===== src/rtl/fetch_sequencer_pkg.sv =====
// Shared state encodings, constants and bundle types for the fetch sequencer.
package fetch_sequencer_pkg;

  typedef enum logic [1:0] {
    FS_BOOT  = 2'd0,
    FS_FETCH = 2'd1,
    FS_HOLD  = 2'd2
  } fs_state_t;

  localparam logic [31:0] DEFAULT_RESET_PC = 32'h0000_3000;
  localparam logic [31:0] NOP_INSTR        = 32'h0000_0000;

  typedef struct packed {
    logic        vld;
    logic        annul;
    logic [31:0] target;
  } pend_t;

  typedef struct packed {
    logic        vld;
    logic [31:0] instr;
    logic [31:0] pc8;
  } fd_t;

  function automatic logic [31:0] pc_align(input logic [31:0] pc);
    return pc & 32'hFFFF_FFFC;
  endfunction

endpackage


===== src/rtl/fetch_sequencer_fd_skid_buf.sv =====
// Holds one fetched instruction while decode stalls; loads in one cycle, drains on clear.
// No internal backpressure: the owner guarantees load and clear are never asserted together.
module fd_skid_buf
  import fetch_sequencer_pkg::*;
(
  input  logic        clk,
  input  logic        rst_n,
  input  logic        load,
  input  logic        clear,
  input  logic [31:0] din,
  output logic        valid,
  output logic [31:0] dout
);

  always_ff @(posedge clk or negedge rst_n) begin
    if (!rst_n) begin
      valid <= 1'b0;
      dout  <= NOP_INSTR;
    end else if (load) begin
      valid <= 1'b1;
      dout  <= din;
    end else if (clear) begin
      valid <= 1'b0;
    end
  end

endmodule


===== src/rtl/fetch_sequencer.sv =====
// Fetch-stage PC, F/D register and redirect sequencing; one edge from imem_addr to F/D, 1 instr/cycle.
// Decode stall holds F/D; a fetch completing under stall is parked in the skid buffer (imem_req drops).
module fetch_sequencer
  import fetch_sequencer_pkg::*;
#(
  parameter logic [31:0] RESET_PC = DEFAULT_RESET_PC
) (
  input  logic        clk,
  input  logic        reset,
  output logic        imem_req,
  output logic [31:0] imem_addr,
  input  logic        imem_ready,
  input  logic [31:0] imem_rdata,
  input  logic        d_stall,
  input  logic        d_redirect,
  input  logic [31:0] d_target,
  input  logic        d_annul,
  output logic        fd_valid,
  output logic [31:0] fd_instr,
  output logic [31:0] fd_pc8
);

  fs_state_t   state, state_nxt;
  logic [31:0] pc_f, next_pc, tgt, hold_buf, ho_instr;
  logic        hold_load, hold_vld, handover, acc, ann, annul_eff;
  pend_t       pend;
  fd_t         fd;

  assign tgt       = pc_align(d_target);
  assign acc       = d_redirect & fd.vld & ~d_stall;
  assign ann       = d_annul & fd.vld & ~d_stall;
  assign handover  = ((state == FS_FETCH && imem_ready) || state == FS_HOLD) && !d_stall;
  assign ho_instr  = hold_vld ? hold_buf : imem_rdata;
  assign annul_eff = pend.vld ? pend.annul : ann;
  assign next_pc   = pend.vld ? pend.target : (acc ? tgt : pc_f + 32'd4);

  assign imem_addr = pc_align(pc_f);
  assign fd_valid  = fd.vld;
  assign fd_instr  = fd.instr;
  assign fd_pc8    = fd.pc8;

  always_comb begin
    state_nxt = state;
    imem_req  = 1'b0;
    hold_load = 1'b0;
    case (state)
      FS_BOOT:  state_nxt = FS_FETCH;
      FS_FETCH: begin
        imem_req = 1'b1;
        if (imem_ready && d_stall) begin
          hold_load = 1'b1;
          state_nxt = FS_HOLD;
        end
      end
      FS_HOLD:  if (!d_stall) state_nxt = FS_FETCH;
      default:  state_nxt = FS_BOOT;
    endcase
  end

  always_ff @(posedge clk or negedge reset) begin
    if (!reset) state <= FS_BOOT;
    else        state <= state_nxt;
  end

  always_ff @(posedge clk or negedge reset) begin
    if (!reset) begin
      pc_f <= pc_align(RESET_PC);
      fd   <= '0;
      pend <= '0;
    end else begin
      if (handover) pc_f <= next_pc;

      if (!d_stall) begin
        if (handover) begin
          fd.vld   <= !annul_eff;
          fd.instr <= ho_instr;
          fd.pc8   <= pc_f + 32'd8;
        end else begin
          fd.vld   <= 1'b0;
        end
      end

      // An annul-only pend resumes sequentially after the delay slot (pc_f is the slot here).
      if (handover) begin
        pend.vld <= 1'b0;
      end else if (acc || ann) begin
        pend.vld    <= 1'b1;
        pend.annul  <= ann;
        pend.target <= acc ? tgt : pc_f + 32'd4;
      end
    end
  end

  fd_skid_buf u_hold (
    .clk   (clk),
    .rst_n (reset),
    .load  (hold_load),
    .clear (handover),
    .din   (imem_rdata),
    .valid (hold_vld),
    .dout  (hold_buf)
  );

endmodule

===== config.mk =====
export PLATFORM = ihp-sg13g2
export DESIGN_NAME = fetch_sequencer
export DESIGN_NICKNAME = d
export VERILOG_FILES = /design/src/rtl/fetch_sequencer_pkg.sv /design/src/rtl/fetch_sequencer_fd_skid_buf.sv /design/src/rtl/fetch_sequencer.sv
export SDC_FILE = /design/constraint.sdc
export NUM_CORES = 1
export LEC_CHECK = 0
export ABC_AREA = 1
export BUFFER_PORTS_ARGS = -buffer_cell sg13g2_buf_2
export CAP_MARGIN = 20
export CORE_UTILIZATION = 62
export CTS_BUF_LIST = sg13g2_buf_2 sg13g2_buf_4 sg13g2_buf_8
export DETAILED_ROUTE_END_ITERATION = 8
export PLACE_DENSITY_LB_ADDON = 0.08
export REMOVE_ABC_BUFFERS = 1
export SETUP_SLACK_MARGIN = 0.3
export SKIP_CTS_REPAIR_TIMING = 1
export SYNTH_ARGS = -nofsm -noshare
export SYNTH_HDL_FRONTEND = slang
export SYNTH_SLANG_ARGS = --single-unit
export TNS_END_PERCENT = 5

===== constraint.sdc =====
create_clock -name clk -period 4.29 [get_ports clk]
set_clock_uncertainty 0.1 [all_clocks]
set_input_delay 0.858 -clock clk [delete_from_list [all_inputs] [get_ports clk]]
set_output_delay 0.858 -clock clk [all_outputs]
set_load 0.02 [all_outputs]

* Yosys cells after proc, flatten, opt, wreduce, memory -nomap -nowiden
Index checks and enable logic that the tools add are counted.
Widths: inputs -> output; s select.
** Word-level totals
- Bits in registers :: 166
- Input bits :: 70
- Output and inout bits :: 98
- Word-level logic and storage cells :: 50
** Cells by class
- Add/subtract/negate cells :: 2
- Eq/ne operators :: 4
- Muxes and demuxes :: 15
- Bitwise gates (word level) :: 6
- Reductions and logical operators :: 13
** Operators with widths (number)
- $mux 32 :: 3
- $mux 34 :: 1
- $add 32x3->32 const B :: 1
- $add 32x4->32 const B :: 1
- $mux 1 :: 8
- $pmux 2 s3 :: 1
- $reduce_and 2->1 :: 3
- $and 1x1->1 :: 4
- $mux 2 :: 2
- $reduce_bool 2->1 :: 2
- $logic_and 1x1->1 :: 3
- $eq 2x1->1 const B :: 1
- $eq 2x2->1 const B :: 1
- $logic_not 1->1 :: 2
- $logic_not 2->1 :: 1
- $logic_or 1x1->1 :: 2
- $ne 2x1->1 const B :: 1
- $ne 2x2->1 const B :: 1
- $not 1->1 :: 2

* Longest topological paths before layout
- Depth in word-level cells :: 6
- Gate-level depth with buffers :: 13
- Depth with buffers taken out :: 13

* Cells and area by module
From an unflattened synthesis, not the netlist that was laid out.
** Second synthesis, totals
- Cells, all modules :: 1052
- Area total of the unflattened synthesis :: 16064.2 um2
** By module, submodules not included
- fetch_sequencer :: instances 1, cells an instance 912, area each 13233.7 um2, sequential area each 6515.5 um2
- fd_skid_buf :: instances 1, cells an instance 140, area each 2830.5 um2, sequential area each 1616.6 um2

* Worst setup path before layout
No wires, ideal clock.
- Path kind :: input-to-reg
- Start :: input port d_stall
- End :: register pend[11] (netlist bit)
- Setup time :: 0.122 ns
- Data arrival time :: 1.670 ns
- Data required time :: 4.068 ns
- Path slack :: 2.398 ns
- Stages on the path :: 8
- Buffers on the path :: 2
- Cells stage by stage :: nor2_1 nand2_2 inv_1 o21ai_1 buf_8 inv_4 buf_4 mux2_1
** On the way
- Longest elaborated chain between the ends :: 4
- Elaborated cells between the ends (all ways) :: 9
- Those cells by class :: mux (1); bitwise (4); reduce/logical (4)
** Ends and longest elaborated chain
- start: declaration :: line fetch_sequencer.sv:14 : input logic d_stall,
- $not 1->1 (no source line) or $logic_not 1->1 (tied branches)
- $and 1x1->1, or another cell as far along :: line fetch_sequencer.sv:30 : assign acc = d_redirect & fd.vld & ~d_stall;
- $logic_or 1x1->1 or $not 1->1 (tied branches)
- $reduce_and 2->1 (no source line)
- end: declaration :: line fetch_sequencer.sv:26 : pend_t pend;
Parallel ways exist; a longest one is shown, timed or not.
A chain may end at the register's enable or synchronous reset.

* Final worst setup path
- Start :: input port imem_ready
- End :: register fd (netlist bit fd_pc8[23])
** On the way
- Longest elaborated chain between the ends :: 4
** Ends and longest elaborated chain
- start: declaration :: line fetch_sequencer.sv:12 : input logic imem_ready,
- $logic_and 1x1->1 :: line fetch_sequencer.sv:32 : assign handover = ((state == FS_FETCH && imem_ready) || state == FS_HOLD) && !d_stall;
- $logic_or 1x1->1 :: line fetch_sequencer.sv:32
- $logic_and 1x1->1 :: line fetch_sequencer.sv:32
- $reduce_and 2->1 (no source line)
- end: declaration :: line fetch_sequencer.sv:27 : fd_t fd;
No other way between the ends.

==> flow_summary.ini <==
[cts]
clkSinkCount = 166
cts-root-to-sink-buffers = 3
clkLatencyLatePin_ns = 0.31
clock_tree_from_tritoncts = built
cts-htree-levels = 5
number_of_clock_buffers_inserted_by_tritoncts = 49
cts.clk_slew.worst_paths_ns = 0.03
clk_root_buffer_cell = buf_8

[place]
post_place_instance_area_um2 = 17200
preCtsSetupSlack_ns = 1.48
place.gp.congestion = 0.539
place.port_buffers = 163
detailed_place_hpwl_mm = 24.2
place_inst = 1201

[floorplanning]
pin_count = 168
initial_core_utilization_pct = 64.1
die_width_um = 195
total_die_area_um2 = 37900
fp-row-count = 41
design.core.area_um2 = 24700
chipHeight_um = 195
tap-cell-count = 0

[global_route]
antenna_found_initial = 0
first_global_vias = 7444
grtUsageTotal_pct = 11.0
globalRoute.totalOverflow = 0
grt_first_pass_wirelength_mm = 49.2
grt_start_max_net_pins = 17

[critical_path]
start_kind = input port
cp_data_arrival_time_ns = 2.62
r2r-start = state[0]$_DFFE_PN0P_
worst_setup_path_end_kind = flop
critical_path_required_ns = 4.36
path_class = in2reg
critPathMaxFanout = 8
cp-startpoint = imem_ready

[drt]
via_per_inst = 5.82
routed_wirelength_mm = 31.2
route.vias.total = 7311
routed_wire_length_per_instance_um = 24.8
route.antenna.remaining_nets = 0
drc = 0
firstDrtPassIters = 5
first_iter_violations = 475

[logic_synthesis]
synthTopCellsByArea = dfrbpq_1, nand2_1, a21oi_1
synthDistinctLibCells = 33
top_count_cell_post_synth = nand2_1
yosysTopAreaCellShare_pct = 51.4
ys_seq_area_share_pct = 51.4
ys_dominant_reg_cell = dfrbpq_1
syn-mean-instance-area_um2 = 15.3
post_synth_instance_area_um2 = 15800
synth_seq_cells = 166
syn-instance-count = 1033
synthDominantAreaCellType = dfrbpq_1
synth.top_cells.by_count = nand2_1, dfrbpq_1, a21oi_1
synth_warnings = 1

[finish]
ratio_of_cells_with_drive_above_1_in_the_final_layout_pct = 19.1
design.final.nets = 1322
final-instance-count-excl-fill = 1256
postLayoutCoreUtil_pct = 74.4
area.growth.synth_to_final_pct = 16.2
final_cell_area_um2 = 18400
n_antenna_cell = 0

[pwr]
irDropWorstVdd_mv = 7.88
static-leakage-power_nw = 514
powerDensity_nw_per_um2 = 367

[timing]
worst_slew_pin_slew_ns = 0.405
report.final.hold_viol_count = 0
tns_ns = 0
setup_viol = 0
fmaxAchievable_mhz = 392
unrepaired_setup_endpoints_after_global_routing = false
timing_max_transition_violations_final = 0
final_critical_path_setup_slack_ns = 1.74
layout_worst_path_cycle_share_pct = 59.4
fanout_violations = 1
worst_slew_margin_rel_pct = 83.8
finalWorstPathRequiredPeriod_ns = 2.55

[min_path]
worstHoldStart = fd_pc8[5]$_DFFE_PN0P_
worst_hold_path_type = reg2reg

[run_status]
violations = max-fanout violations
result_of_the_run = finished with violations

[flow_run]
drv.max_cap_violation_count = 0
placed cells by master, fill, tap and decap left out, drive strengths merged, types with 10 or more instances in the layout:
cell / count
dfrbpq: 166
nand2: 183
buf: 310
inv: 112
nor2b: 10
nor2: 99
nor3: 12
a21oi: 105
o21ai: 90
a22oi: 15
nand3: 43
mux2: 42
xnor2: 26
nand2b: 18
per-layer routing:
metal,GRT usage [%],vias up,share of wire [%],wire [um]
Metal2,27.6,3276,53,16500
Metal5,0,-,0.026,8
Metal1,-,3878,-,-
Metal3,17.0,155,44,13600
Metal4,0.475,2,3.5,1080
critical path: stages:
cell      delay [ns]
buf_2           0.06
nand2_1         0.09
o21ai_1         0.08
nand2_1         0.23
buf_1           0.19
inv_2           0.08
buf_1           0.22
buf_1           0.23
buf_1           0.22
buf_1           0.21
nand3b_1        0.11
o21ai_1         0.05
power by group:
group          total [mW]  internal [mW]  switching, mW
registers            3.42           3.11          0.313
clock network        1.29          0.839          0.455
logic                2.02          0.820           1.20
total                6.74           4.77           1.97
final timing paths:
kind	to	cells past startpoint	slack (ns)
worst max-delay path	fd_pc8[23]$_DFFE_PN0P_	12	1.74
worst min-delay path	fd_pc8[5]$_DFFE_PN0P_	2	0.19
worst max register to register	fd_pc8[23]$_DFFE_PN0P_	13	1.99
worst min register to register	fd_pc8[5]$_DFFE_PN0P_	2	0.19
max in group asynchronous	fd_instr[14]$_DFFE_PN0P_	5	2.50
min in group asynchronous	fd_pc8[18]$_DFFE_PN0P_	1	0.71
stage by stage:
step | power (mW) | hold WS, ns
after detailed placement | 5.46 | 0.180
after global routing | 7.11 | 0.206
after floorplan | 4.71 | 0.168
after global placement | 5.40 | 0.176
after CTS | 6.77 | 0.189
final | 6.74 | 0.188
cell type report:
class	count	area [um2]
Clock buffer	49	1160
Clock inverter	6	32.7
Fill cell	1139	6320
Inverter	106	593
Multi-Input combinational cell	666	6260
Sequential cell	166	8130
Tie cell	2	14.5
Timing Repair Buffer	261	2190
cells by family (layout without fill, tap and decap cells):
family,Yosys count,count (layout),synth area share [%]
multiplexers,42,42,4.82
flip-flops,166,166,51.4
XOR/XNOR,30,30,2.75
AO/OA/AOI/OAI,218,218,12.9
other,1,2,0.0459
buffers and inverters,200,422,8.97
AND/OR/NAND/NOR,376,376,19.1
state kept, by name, summed over array words and instances (netlist names):
name          cells
u_hold.dout      32
pend             34
u_hold.valid      1
fd_valid          1
state             2
fd_pc8           32
fd_instr         32
pc_f             32
Power figures use the tool's default switching activity.
